[config.mk]
export PLATFORM = asap7
export DESIGN_NAME = mdu_unit
export DESIGN_NICKNAME = d
export VERILOG_FILES = /design/src/rtl/mdu_unit.sv
export SDC_FILE = /design/constraint.sdc
export NUM_CORES = 1
export LEC_CHECK = 0
export ABC_AREA = 1
export BUFFER_PORTS_ARGS = -buffer_cell BUFx4_ASAP7_75t_R
export CORE_MARGIN = 0.5
export CORE_UTILIZATION = 30
export CORNER = BC
export DETAILED_ROUTE_END_ITERATION = 7
export GPL_ROUTABILITY_DRIVEN = 0
export GPL_TIMING_DRIVEN = 0
export SLEW_MARGIN = 5
export SYNTH_ARGS = -nofsm -noshare
export SYNTH_HDL_FRONTEND = slang
export SYNTH_SLANG_ARGS = --single-unit
[constraint.sdc]
# times in ps, capacitances in fF
create_clock -name clk -period 310 [get_ports clk]
set_input_delay 62 -clock clk [delete_from_list [all_inputs] [get_ports clk]]
set_output_delay 62 -clock clk [all_outputs]
set_load 1 [all_outputs]
[src/rtl/mdu_unit.sv]
// mdu_unit: iterative radix-2 multiply/divide unit with start/busy/done handshake.
// Produces a 2*WIDTH-bit HI/LO result; one step per cycle over WIDTH cycles.
// Optional feature macro: MDU_DIV_EN (when undefined the divider datapath is
// omitted and divide ops complete in one cycle with err=1, hi/lo unchanged).
module mdu_unit #(
  parameter int WIDTH = 32
) (
  input  logic             clk,
  input  logic             rst_n,
  input  logic             start,
  input  logic [1:0]       op,
  input  logic [WIDTH-1:0] opA,
  input  logic [WIDTH-1:0] opB,
  output logic             busy,
  output logic             done,
  output logic [WIDTH-1:0] hi,
  output logic [WIDTH-1:0] lo,
  output logic             err
);

  localparam int CNT_W = $clog2(WIDTH);
  localparam logic [CNT_W-1:0] CNT_LAST = CNT_W'(WIDTH - 1);

  typedef enum logic [1:0] {S_IDLE, S_CALC, S_SIGN, S_DONE} state_t;

  // Magnitude of an operand; unsigned ops pass the raw bits through.
  function automatic logic [WIDTH-1:0] magnitude(input logic [WIDTH-1:0] v,
                                                 input logic signed_op);
    magnitude = (signed_op && v[WIDTH-1]) ? (~v + 1'b1) : v;
  endfunction

  state_t               state_q;
  logic [CNT_W-1:0]     cnt_q;
  logic [WIDTH-1:0]     a_q;
  logic [2*WIDTH-1:0]   acc_q;
  logic                 neg_lo_q;
  logic                 busy_q;
  logic                 done_q;
  logic                 err_q;
  logic [WIDTH-1:0]     hi_q;
  logic [WIDTH-1:0]     lo_q;

  logic                 sign_a_d;
  logic                 sign_b_d;
  logic [WIDTH-1:0]     mag_a_d;
  logic [WIDTH-1:0]     mag_b_d;
  logic [WIDTH:0]       mul_sum_d;
  logic [2*WIDTH-1:0]   acc_d;
  logic [2*WIDTH-1:0]   prod_d;
  logic [WIDTH-1:0]     res_hi_d;
  logic [WIDTH-1:0]     res_lo_d;

`ifdef MDU_DIV_EN
  logic [WIDTH-1:0]     b_q;
  logic [WIDTH-1:0]     rem_q;
  logic                 is_div_q;
  logic                 neg_hi_q;
  logic [WIDTH:0]       rem_sh_d;
  logic [WIDTH:0]       diff_d;
  logic                 ge_d;
  logic [WIDTH-1:0]     rem_d;
`endif

  assign busy = busy_q;
  assign done = done_q;
  assign err  = err_q;
  assign hi   = hi_q;
  assign lo   = lo_q;

  // Operand conditioning, one iteration step and final sign fix-up.
  always_comb begin
    sign_a_d  = ~op[0] & opA[WIDTH-1];
    sign_b_d  = ~op[0] & opB[WIDTH-1];
    mag_a_d   = magnitude(opA, ~op[0]);
    mag_b_d   = magnitude(opB, ~op[0]);

    // Multiply: add multiplicand into the upper half when the multiplier LSB
    // is set, then shift the whole accumulator right by one.
    mul_sum_d = {1'b0, acc_q[2*WIDTH-1:WIDTH]} +
                ({1'b0, a_q} & {(WIDTH+1){acc_q[0]}});
    acc_d     = {mul_sum_d, acc_q[WIDTH-1:1]};

    prod_d    = neg_lo_q ? (~acc_q + 1'b1) : acc_q;
    res_hi_d  = prod_d[2*WIDTH-1:WIDTH];
    res_lo_d  = prod_d[WIDTH-1:0];

`ifdef MDU_DIV_EN
    // Divide: the dividend shifts out of acc_q[WIDTH-1:0] MSB-first while
    // quotient bits shift in at the bottom (restoring algorithm).
    rem_sh_d  = {rem_q, acc_q[WIDTH-1]};
    diff_d    = rem_sh_d - {1'b0, b_q};
    ge_d      = ~diff_d[WIDTH];
    rem_d     = ge_d ? diff_d[WIDTH-1:0] : rem_sh_d[WIDTH-1:0];
    if (is_div_q) begin
      acc_d    = {acc_q[2*WIDTH-1:WIDTH], acc_q[WIDTH-2:0], ge_d};
      res_lo_d = neg_lo_q ? (~acc_q[WIDTH-1:0] + 1'b1) : acc_q[WIDTH-1:0];
      res_hi_d = neg_hi_q ? (~rem_q + 1'b1) : rem_q;
    end
`endif
  end

  // Control FSM with registered handshake outputs and result registers.
  always_ff @(posedge clk or negedge rst_n) begin
    if (!rst_n) begin
      state_q  <= S_IDLE;
      cnt_q    <= '0;
      a_q      <= '0;
      acc_q    <= '0;
      neg_lo_q <= 1'b0;
      busy_q   <= 1'b0;
      done_q   <= 1'b0;
      err_q    <= 1'b0;
      hi_q     <= '0;
      lo_q     <= '0;
`ifdef MDU_DIV_EN
      b_q      <= '0;
      rem_q    <= '0;
      is_div_q <= 1'b0;
      neg_hi_q <= 1'b0;
`endif
    end else begin
      case (state_q)
        S_IDLE, S_DONE: begin
          done_q  <= 1'b0;
          state_q <= S_IDLE;
          if (start) begin
            cnt_q <= '0;
            err_q <= 1'b0;
`ifdef MDU_DIV_EN
            if (op[1] && (opB == '0)) begin
              // Divide by zero finishes immediately without entering CALC.
              err_q   <= 1'b1;
              hi_q    <= opA;
              lo_q    <= '1;
              done_q  <= 1'b1;
              state_q <= S_DONE;
            end else begin
              a_q      <= mag_a_d;
              b_q      <= mag_b_d;
              acc_q    <= {{WIDTH{1'b0}}, (op[1] ? mag_a_d : mag_b_d)};
              rem_q    <= '0;
              is_div_q <= op[1];
              neg_lo_q <= sign_a_d ^ sign_b_d;
              neg_hi_q <= sign_a_d;
              busy_q   <= 1'b1;
              state_q  <= S_CALC;
            end
`else
            if (op[1]) begin
              // No divider: flag the op and leave hi/lo untouched.
              err_q   <= 1'b1;
              done_q  <= 1'b1;
              state_q <= S_DONE;
            end else begin
              a_q      <= mag_a_d;
              acc_q    <= {{WIDTH{1'b0}}, mag_b_d};
              neg_lo_q <= sign_a_d ^ sign_b_d;
              busy_q   <= 1'b1;
              state_q  <= S_CALC;
            end
`endif
          end
        end
        S_CALC: begin
          acc_q <= acc_d;
`ifdef MDU_DIV_EN
          if (is_div_q) rem_q <= rem_d;
`endif
          cnt_q <= cnt_q + CNT_W'(1);
          if (cnt_q == CNT_LAST) state_q <= S_SIGN;
        end
        S_SIGN: begin
          hi_q    <= res_hi_d;
          lo_q    <= res_lo_d;
          busy_q  <= 1'b0;
          done_q  <= 1'b1;
          state_q <= S_DONE;
        end
        default: begin
          state_q <= S_IDLE;
          busy_q  <= 1'b0;
          done_q  <= 1'b0;
        end
      endcase
    end
  end

endmodule

---- After elaboration in Yosys (flattened, before gate mapping) ----
Cells that the tools add are included.
operators by class
  add/subtract/negate cells ............... 5
  equality and inequality tests ........... 7
  muxes and demuxes ....................... 18
  bitwise operators ....................... 9
  reduce and logical (&&, ||, !) cells .... 11
operator list
  kind                   count
  $mux 64                3
  $pmux 64 s2            1
  $add 32x1->32 const B  2
  $add 64x1->64 const B  1
  $mux 32                2
  $not 32->32            2
  $not 64->64            1
  $add 32x33->33         1
  $and 32x33->33         1
  $pmux 5 s2             1
  $reduce_and 3->1       3
  $mux 2                 3
  $ne 2x2->1 const B     3
  $pmux 2 s3             1
  $add 5x1->5 const B    1
  $eq 5x5->1 const B     1
  $mux 5                 1
  $eq 2x2->1 const B     2
  $mux 1                 4
  $pmux 1 s2             2
  $reduce_and 2->1       2
  $reduce_bool 2->1      2
  $and 1x1->1            2
  $eq 2x1->1 const B     1
  5 further kinds        7
storage, ports and cells
  bits in registers ....................... 171
  input port bits ......................... 69
  output and inout port bits .............. 67

---- Logic depth before layout (Yosys ltp) ----
Gate-level depths: netlist of the first run.
  depth after elaboration ................. 6
  gate-level depth with buffers ........... 14
  depth with buffers taken out ............ 13

---- Worst setup path before layout of the first run ----
No wires, ideal clock.
  kind .................................... register to register
  start ................................... register acc_q[0]
  end ..................................... register acc_q[59]
  setup time .............................. 15.2 ps
  data arrival time ....................... 267.1 ps
  slack ................................... 27.7 ps
  cell stages (with the launch flop) ...... 15
  path buffers ............................ 2
  cells stage by stage .................... DFFASRHQNx1 BUFx12f BUFx6f NOR2x1 NAND2x1 INVx1 FAx1 NOR2x1 OAI21x1 NOR2x1 OAI21x1 NOR2x1 OAI21x1 NAND2x1 OAI21x1
on the way
  word-level cells in the longest chain between the ends .. 3
RTL lines
  what                    RTL line  text
  start, declared         35        logic [2*WIDTH-1:0] acc_q;
  start signal, assigned  156       acc_q <= {{WIDTH{1'b0}}, mag_b_d};
  $and 32x33->33          80        ({1'b0, a_q} & {(WIDTH+1){acc_q[0]}});
  $add 32x33->33          79        mul_sum_d = {1'b0, acc_q[2*WIDTH-1:WIDTH]} +
  $pmux 64 s2             122       case (state_q)
Every way passes these cells.
A chain may end at the register's enable or synchronous reset.

---- Final worst setup path of the first run ----
  start ................................... register acc_q[0]
  end ..................................... register acc_q[55]
Same word-level chain as after synthesis.

==> metrics.txt, run 1 <==
adder-cell share of the synthesized area=0.00281; Mapped Cells=about 1700; CTS H-Tree Depth=4; VDD IR max=0.0111 V; CTS tree=done; Synth Flop Type=DFFASRHQNx1; status=complete, no violations; hold slack=18.7 ps; hold crit path type=in -> async; fin cells=roughly 2300; DP Area=242 µm²; final setup violation count=0; number of global-route vias before repair=about 14000; largest net degree at the start of global routing=71; crit share post-route=0.968; 1st-pass router iterations=4; Crit Path Class=reg -> reg; CP arrival=roughly 350 ps; worst skew pair latency=between 60 and 70 ps; chip width=roughly 28 µm; CTS Buffer Depth=2; worst r2r src=acc_q[0]; leak pwr=138 nW; Mapped Area=between 200 and 250 µm²; Tightest Pin Transition=142 ps; Compound-Gate Fraction of Synth Area=0.231; Clk pin slew, worst setup/hold paths=between 10 and 15 ps; Overflow after GRT=0; antenna-violating nets left=0; crit end category=register; FP Rows=around 100; first-pass GRT wire length=about 8000 µm; Clock Sinks=171; clock group share of total power=0.120; Tot Pwr=roughly 7.9 mW; nets=~2100; GRT Total Usage=0.0865; Die Ht=~28 µm; Syn Area/Cell=0.123 µm²; switching power=around 3.6 mW; CP Max Fanout=10; finished layout cell area=250 µm²; Port Buffer Count=about 140; WL/cell=2.33 µm; Synth async-reset ratio=1.00; vias per cell=a little under 7; PD cells=31700 mW/mm²; final wirelength=around 5400 µm; core area=703 µm²; Yosys reg bits=171; die footprint=763 µm²; sequential fraction of the synthesis area=0.305; Worst Setup Start Kind=register; Cell variety after synth=46; largest family of logic cells by synthesized area=simple AND/OR/NAND/NOR gates; Layout Utilization=0.356; I/O pin total=about 140; Sw Ratio=0.457; # hold bufs at CTS=0; min Tclk post-route=~300 ps; max-cap violations=0; Final Max Slew Viols=0; Final Hold Vio Count=0; Yosys Warn Count=1; Starting Density=0.302; Residual DRC=0; CTS Root Cell=BUFx8; Layout Area Growth over Synthesis=17.6%; via count=~16000; Inserted Clock Buffers=17; post-synthesis xor/xnor area fraction=0.101; Achievable Freq=3.33 GHz; fillers=3433; Simple-Gate Fraction of Synth Area=0.282; share of cells above drive strength 1=0.268; Inst Count DP=2281; Max Clock Skew=roughly 10 ps; internal cell power=4.30 mW; Initial DRC Count=289; n_diodes=0; Reg power frac=0.233; CP required=355 ps; hpwl dp=4460 µm; Slew HR=0.557; combinational power share=0.647; worst setup path startpoint=acc_q[0]
## power groups by stage
stage                     clock [mW]  combinational [mW]  sequential [mW]
after detailed placement           0                5.08             1.86
after floorplan                    0                4.21             1.78
after CTS                      0.954                5.10             1.84
final                          0.947                5.12             1.85
after global placement             0                5.05             1.86
after global routing           0.985                5.34             1.87
## final cells by class
class,instances,area (µm²),share of cell area
repair buffers,146,15.4,0.0618
flip-flops and latches,171,64.8,0.259
clock buffers,19,5.72,0.0229
well taps,246,7.17,0.0287
clock inverters,12,1.30,0.00519
tie cells,171,7.48,0.0299
plain buffers,61,5.23,0.0209
multi-input cells,1233,131,0.525
inverters,261,11.5,0.0461
## cells in the mapped netlist (3+ instances only)
cell	count	area share
OR3x1	8	0.0033
OR5x1	4	0.0022
NAND3x1	17	0.013
AND2x2	110	0.045
OR4x1	12	0.0058
INVx2	4	0.0011
AO22x1	4	0.0025
XNOR2x2	37	0.028
AO21x1	184	0.076
MAJx2	3	0.0019
OR2x2	12	0.0049
AO32x1	8	0.0044
NAND3x2	3	0.0041
AOI211x1	3	0.0025
AOI21x1	86	0.047
BUFx2	53	0.018
OA21x2	27	0.013
INVx1	257	0.053
XOR2x2	94	0.071
OAI22x1	10	0.0069
NAND2x2	4	0.0027
AND4x1	14	0.0067
AND3x1	49	0.020
DFFASRHQNx1	171	0.30
OAI21x1	139	0.076
NOR3x1	15	0.011
NOR2x2	11	0.0075
NAND2x1	154	0.063
NOR2x1	211	0.087
## sequential cells by signal (all words and copies together), names as in the netlist
register,cells
a_q,32
acc_q,64
busy,1
cnt_q,5
done,1
err,1
hi,32
lo,32
neg_lo_q,1
state_q,2
## per-layer routing
layer  track usage  wire (µm)
M7               0          0
M6               0          0
M5          0.0175         99
M4          0.0193        410
M3           0.173       2660
M2           0.212       2240
## worst max-delay path: stages (launching register included)
cell and delay, ps:
DFFASRHQNx1 47, BUFx12f 17, BUFx12f 19, NOR2x2 14, NAND2x2 15, INVx1 12, FAx1 25, NOR2x1 17
OAI21x1 23, OAI21x1 14, NAND2x1 19, AOI21x1 16, AND2x2 21, OAI21x1 8
## placed cells by master, fill, tap and decap left out, types with 4 or more instances in the layout
| cell type | n |
|---|---|
| INVx3 | 5 |
| NOR2x2 | 13 |
| AND4x1 | 14 |
| BUFx16f | 19 |
| AO32x1 | 8 |
| DFFASRHQNx1 | 171 |
| BUFx4 | 135 |
| BUFx2 | 53 |
| BUFx3 | 9 |
| NAND3x1 | 17 |
| OR3x1 | 8 |
| OR2x2 | 12 |
| INVx5 | 4 |
| OA21x2 | 27 |
| OAI22x1 | 10 |
| AND2x2 | 110 |
| AND3x1 | 49 |
| XOR2x2 | 94 |
| AO22x1 | 4 |
| AOI21x1 | 86 |
| INVx2 | 7 |
| TIEHIx1 | 171 |
| OR5x1 | 4 |
| OAI21x1 | 139 |
| NAND2x2 | 5 |
| XNOR2x2 | 37 |
| NOR2x1 | 209 |
| OR4x1 | 12 |
| NAND2x1 | 153 |
| NOR3x1 | 15 |
| AO21x1 | 184 |
| INVx1 | 254 |
## metrics by stage
stage	setup WS, ps	TNS [ps]
after floorplan	27.7	0
after global placement	-12.3	-54.5
after detailed placement	-13.7	-77.7
after CTS	2.42	0
after global routing	-0.492	-0.492
final	9.78	0
## final timing paths
check | cells after the start | endpoint | slack (ps)
max in group asynchronous | 3 | a_q[3] | 187
setup / recovery | 13 | acc_q[55] | 10
hold reg to reg | 1 | hi[16] | 40
min in group clk | 2 | a_q[0] | 22
setup reg to reg | 13 | acc_q[55] | 10
hold / removal | 2 | lo[0] | 19
## repair_timing
action / CTS / global route
gates resized for setup: 1 / 6
setup buffers: 1 / 7
setup endpoints to repair: 17 / 24
pin swaps: 1 / 12
## logic make-up (layout without fill, tap and decap cells)
| kind of cell | after synthesis | after routing |
|---|---|---|
| AND/OR/NAND/NOR | 630 | 630 |
| adder cells (fa/ha/maj) | 4 | 4 |
| XOR/XNOR | 134 | 134 |
| AO/OA/AOI/OAI | 465 | 465 |
| flip-flops | 171 | 171 |
| buffers and inverters | 322 | 499 |
| other | 1 | 171 |
Power figures use the tool's default switching activity.
==> inputs of run 2 (changes only) <==
ABC_AREA = unset   (was 1)
==> metrics.txt, run 2 <==
status=finished with violations (was complete, no violations); failing checks=negative setup slack; Tot Pwr=8.82 mW (was 7.91 mW); top cell type's share of synthesized area=0.317 (was 0.305); number of global-route vias before repair=14600 (was 14400); clock group share of total power=0.111 (was 0.120); Yosys reg bits=171 (unchanged); post-synthesis xor/xnor area fraction=0.121 (was 0.101); max reg flops=64 (unchanged); most frequent cells in the layout=DFFASRHQNx1 (171), TIEHIx1 (171), AO21x1 (155) (was INVx1 (254), NOR2x1 (209), AO21x1 (184)); final wirelength=5700 µm (was 5410 µm); CP arrival=359 ps (was 346 ps); CTS tree=done (unchanged); Crit Path Class=reg -> reg (unchanged); Mapped Cells=1557 (was 1727); Max Clock Skew=10.0 ps (was 9.92 ps); WL/cell=2.66 µm (was 2.33 µm); Synth Flop Type=DFFASRHQNx1 (unchanged); nets=1964 (was 2132); Layout Area Growth over Synthesis=18.6% (was 17.6%); crit share post-route=1.02 (was 0.968); Setup WS post-layout=-5.81 ps (was 9.78 ps); Cell variety after synth=47 (was 46); antenna-violating nets left=0 (unchanged); n_diodes=0 (unchanged); PD cells=36400 mW/mm² (was 31700 mW/mm²); Simple-Gate Fraction of Synth Area=0.236 (was 0.282); most frequent cell after synthesis=DFFASRHQNx1 (was INVx1); fillers=3291 (was 3433); final setup violation count=6 (was 0); Multi-input gate area=126 µm² (was 131 µm²); VDD IR max=0.00911 V (was 0.0111 V); Compound-Gate Fraction of Synth Area=0.246 (was 0.231); internal cell power=5.20 mW (was 4.30 mW); unrepaired setup endpoints after global routing=yes; Yosys Warn Count=1 (unchanged); top post-synthesis cells by area=DFFASRHQNx1 (32%), XNOR2x2 (8.8%), OA21x2 (7.3%) (was DFFASRHQNx1 (30%), NOR2x1 (8.7%), OAI21x1 (7.6%)); chip width=27.1 µm (was 27.6 µm); Die Ht=27.1 µm (was 27.6 µm); combinational power share=0.689 (was 0.647); CTS Root Cell=BUFx8 (unchanged); Register Area=64.8 µm² (unchanged); first-pass GRT wire length=8430 µm (was 8120 µm); leak pwr=140 nW (was 138 nW); worst skew pair latency=66 ps (was 67 ps); crit end category=register (unchanged); via count=16200 (was 15900); vias per cell=7.55 (was 6.86); hold crit path type=in -> async (unchanged); Inserted Clock Buffers=17 (unchanged); largest net degree at the start of global routing=61 (was 71); Slew HR=0.451 (was 0.557); Final Hold Vio Count=0 (unchanged); GRT Total Usage=0.0937 (was 0.0865); M3 WL post-DR=2770 µm (was 2660 µm); sequential fraction of the synthesis area=0.317 (was 0.305); largest area contributor in the netlist=DFFASRHQNx1 (unchanged); share of cells above drive strength 1=0.423 (was 0.268); min Tclk post-route=316 ps (was 300 ps); Overflow after GRT=0 (unchanged); Residual DRC=0 (unchanged); Sw Ratio=0.411 (was 0.457); die footprint=734 µm² (was 763 µm²); wl on M2=2260 µm (was 2240 µm); worst slack at placement=-70.1 ps (was -13.7 ps); Tightest Pin Transition=176 ps (was 142 ps); routed wl M4=543 µm (was 410 µm); Final Max Slew Viols=0 (unchanged); 1st-pass router iterations=4 (unchanged); I/O pin total=136 (unchanged); Reg power frac=0.200 (was 0.233); Worst Setup Start Kind=register (unchanged); CP Max Fanout=10 (unchanged); Synth async-reset ratio=1.00 (unchanged); hold slack=3.26 ps (was 18.7 ps); Clk pin slew, worst setup/hold paths=11 ps (was 10 ps); CP required=353 ps (was 355 ps); max-cap violations=0 (unchanged); largest family of logic cells by synthesized area=compound AO/OA/AOI/OAI gates (was simple AND/OR/NAND/NOR gates); synth cell count leaders=DFFASRHQNx1 (171), AO21x1 (156), OA21x2 (146) (was INVx1 (257), NOR2x1 (211), AO21x1 (184)); CTS H-Tree Depth=4 (unchanged); FP Rows=96 (was 98); adder-cell share of the synthesized area=0.00935 (was 0.00281); Achievable Freq=3.17 GHz (was 3.33 GHz); hpwl dp=4470 µm (was 4460 µm); Top reg by flops=acc_q (unchanged); Syn Area/Cell=0.131 µm² (was 0.123 µm²); Clock Sinks=171 (unchanged); core area=675 µm² (was 703 µm²); CTS Buffer Depth=2 (unchanged); Starting Density=0.303 (was 0.302); Mapped Area=204 µm² (was 213 µm²); Port Buffer Count=134 (was 135); Initial DRC Count=376 (was 289); switching power=3.62 mW (about the same)
==> run 2: cell count changes after synthesis, sizes merged, moves of 58 or more <==
cell   before  now
AOI21      86   18
BUF        61  119
INV       261  121
NAND2     158   57
NOR2      222   49
OA21       27  146
OAI21     139   59
OR3         9   71
XNOR2      39  113
==> run 2: path summary, 6_finish.rpt <==
check                           cells past startpoint  slack [ps]   endpoint      start
worst max-delay path                               11          -6  acc_q[60]   acc_q[0]
worst min-delay path                                1           3     lo[15]      rst_n
worst max register to register                     11          -6  acc_q[60]   acc_q[0]
worst min register to register                      1          45  acc_q[19]  acc_q[19]
max in group asynchronous                           2         172    a_q[21]      rst_n
min in group clk                                    2          21     a_q[0]     opA[0]
==> run 2: power by group through the flow <==
stage | logic [mW] | clock network [mW] | registers [mW]
after floorplan | 5.03 | 0 | 1.72
final | 6.07 | 0.979 | 1.77
after global placement | 5.96 | 0 | 1.78
after CTS | 6.06 | 0.992 | 1.76
after global routing | 6.30 | 1.02 | 1.79
after detailed placement | 6.00 | 0 | 1.78
==> run 2: repair_timing <==
| item | CTS | global route |
|---|---|---|
| pin swaps | 20 | 16 |
| setup buffers | 12 | 2 |
| endpoints found under the setup margin | 29 | 25 |
| hold endpoints to repair | 0 | 0 |
| hold buffers | 0 | 0 |
| resized for setup | 5 | 15 |
| cloned | 1 | 0 |
==> run 2: layout make-up <==
cell class              instances  share of cell area
multi-input cells            1146               0.519
flip-flops and latches        171               0.268
repair buffers                150              0.0646
plain buffers                 116              0.0373
tie cells                     171              0.0309
well taps                     241              0.0290
clock buffers                  24              0.0268
inverters                     121              0.0219
clock inverters                 7             0.00265
==> run 2: logic make-up (layout without fill, tap and decap cells) <==
family,Yosys count,after routing
simple gates,510,511
compound gates,467,467
buf+inv,240,418
flops,171,171
xor+xnor,154,154
fa+ha+maj,14,14
other cells,1,171
==> run 2: stage by stage <==
| stage | instances | utilization | instance area, µm² | setup TNS, ps |
|---|---|---|---|---|
| 3_3_place_gp | 2102 | 0.346 | 233 | -1024 |
| 2_1_floorplan | 1727 | - | 212 | -225 |
| 3_5_place_dp | 2104 | 0.347 | 234 | -1056 |
| 4_1_cts | 2147 | 0.359 | 242 | -107 |
| 6_report | 2147 | 0.359 | 242 | -21.1 |
| 5_1_grt | 2147 | 0.359 | 242 | -91.4 |
==> run 2: layer usage <==
| metal | share of wire | vias to the layer above | GRT usage |
|---|---|---|---|
| M1 | - | 5950 | - |
| M2 | 0.40 | 9156 | 0.224 |
| M3 | 0.48 | 964 | 0.187 |
| M4 | 0.095 | 130 | 0.0285 |
| M5 | 0.022 | 0 | 0.0180 |
| M6 | 0 | 0 | 0 |
| M7 | 0 | - | 0 |
==> run 2: worst max-delay path, cell delays in order (launching register included) <==
cell and delay (ps):
DFFASRHQNx1 46, BUFx3 19, BUFx2 28, BUFx3 26, INVx1 13, BUFx3 25, NAND2x1 21, OA21x2 21
OA222x2 29, NAND2x1 15, OR5x1 38, NAND3x1 10
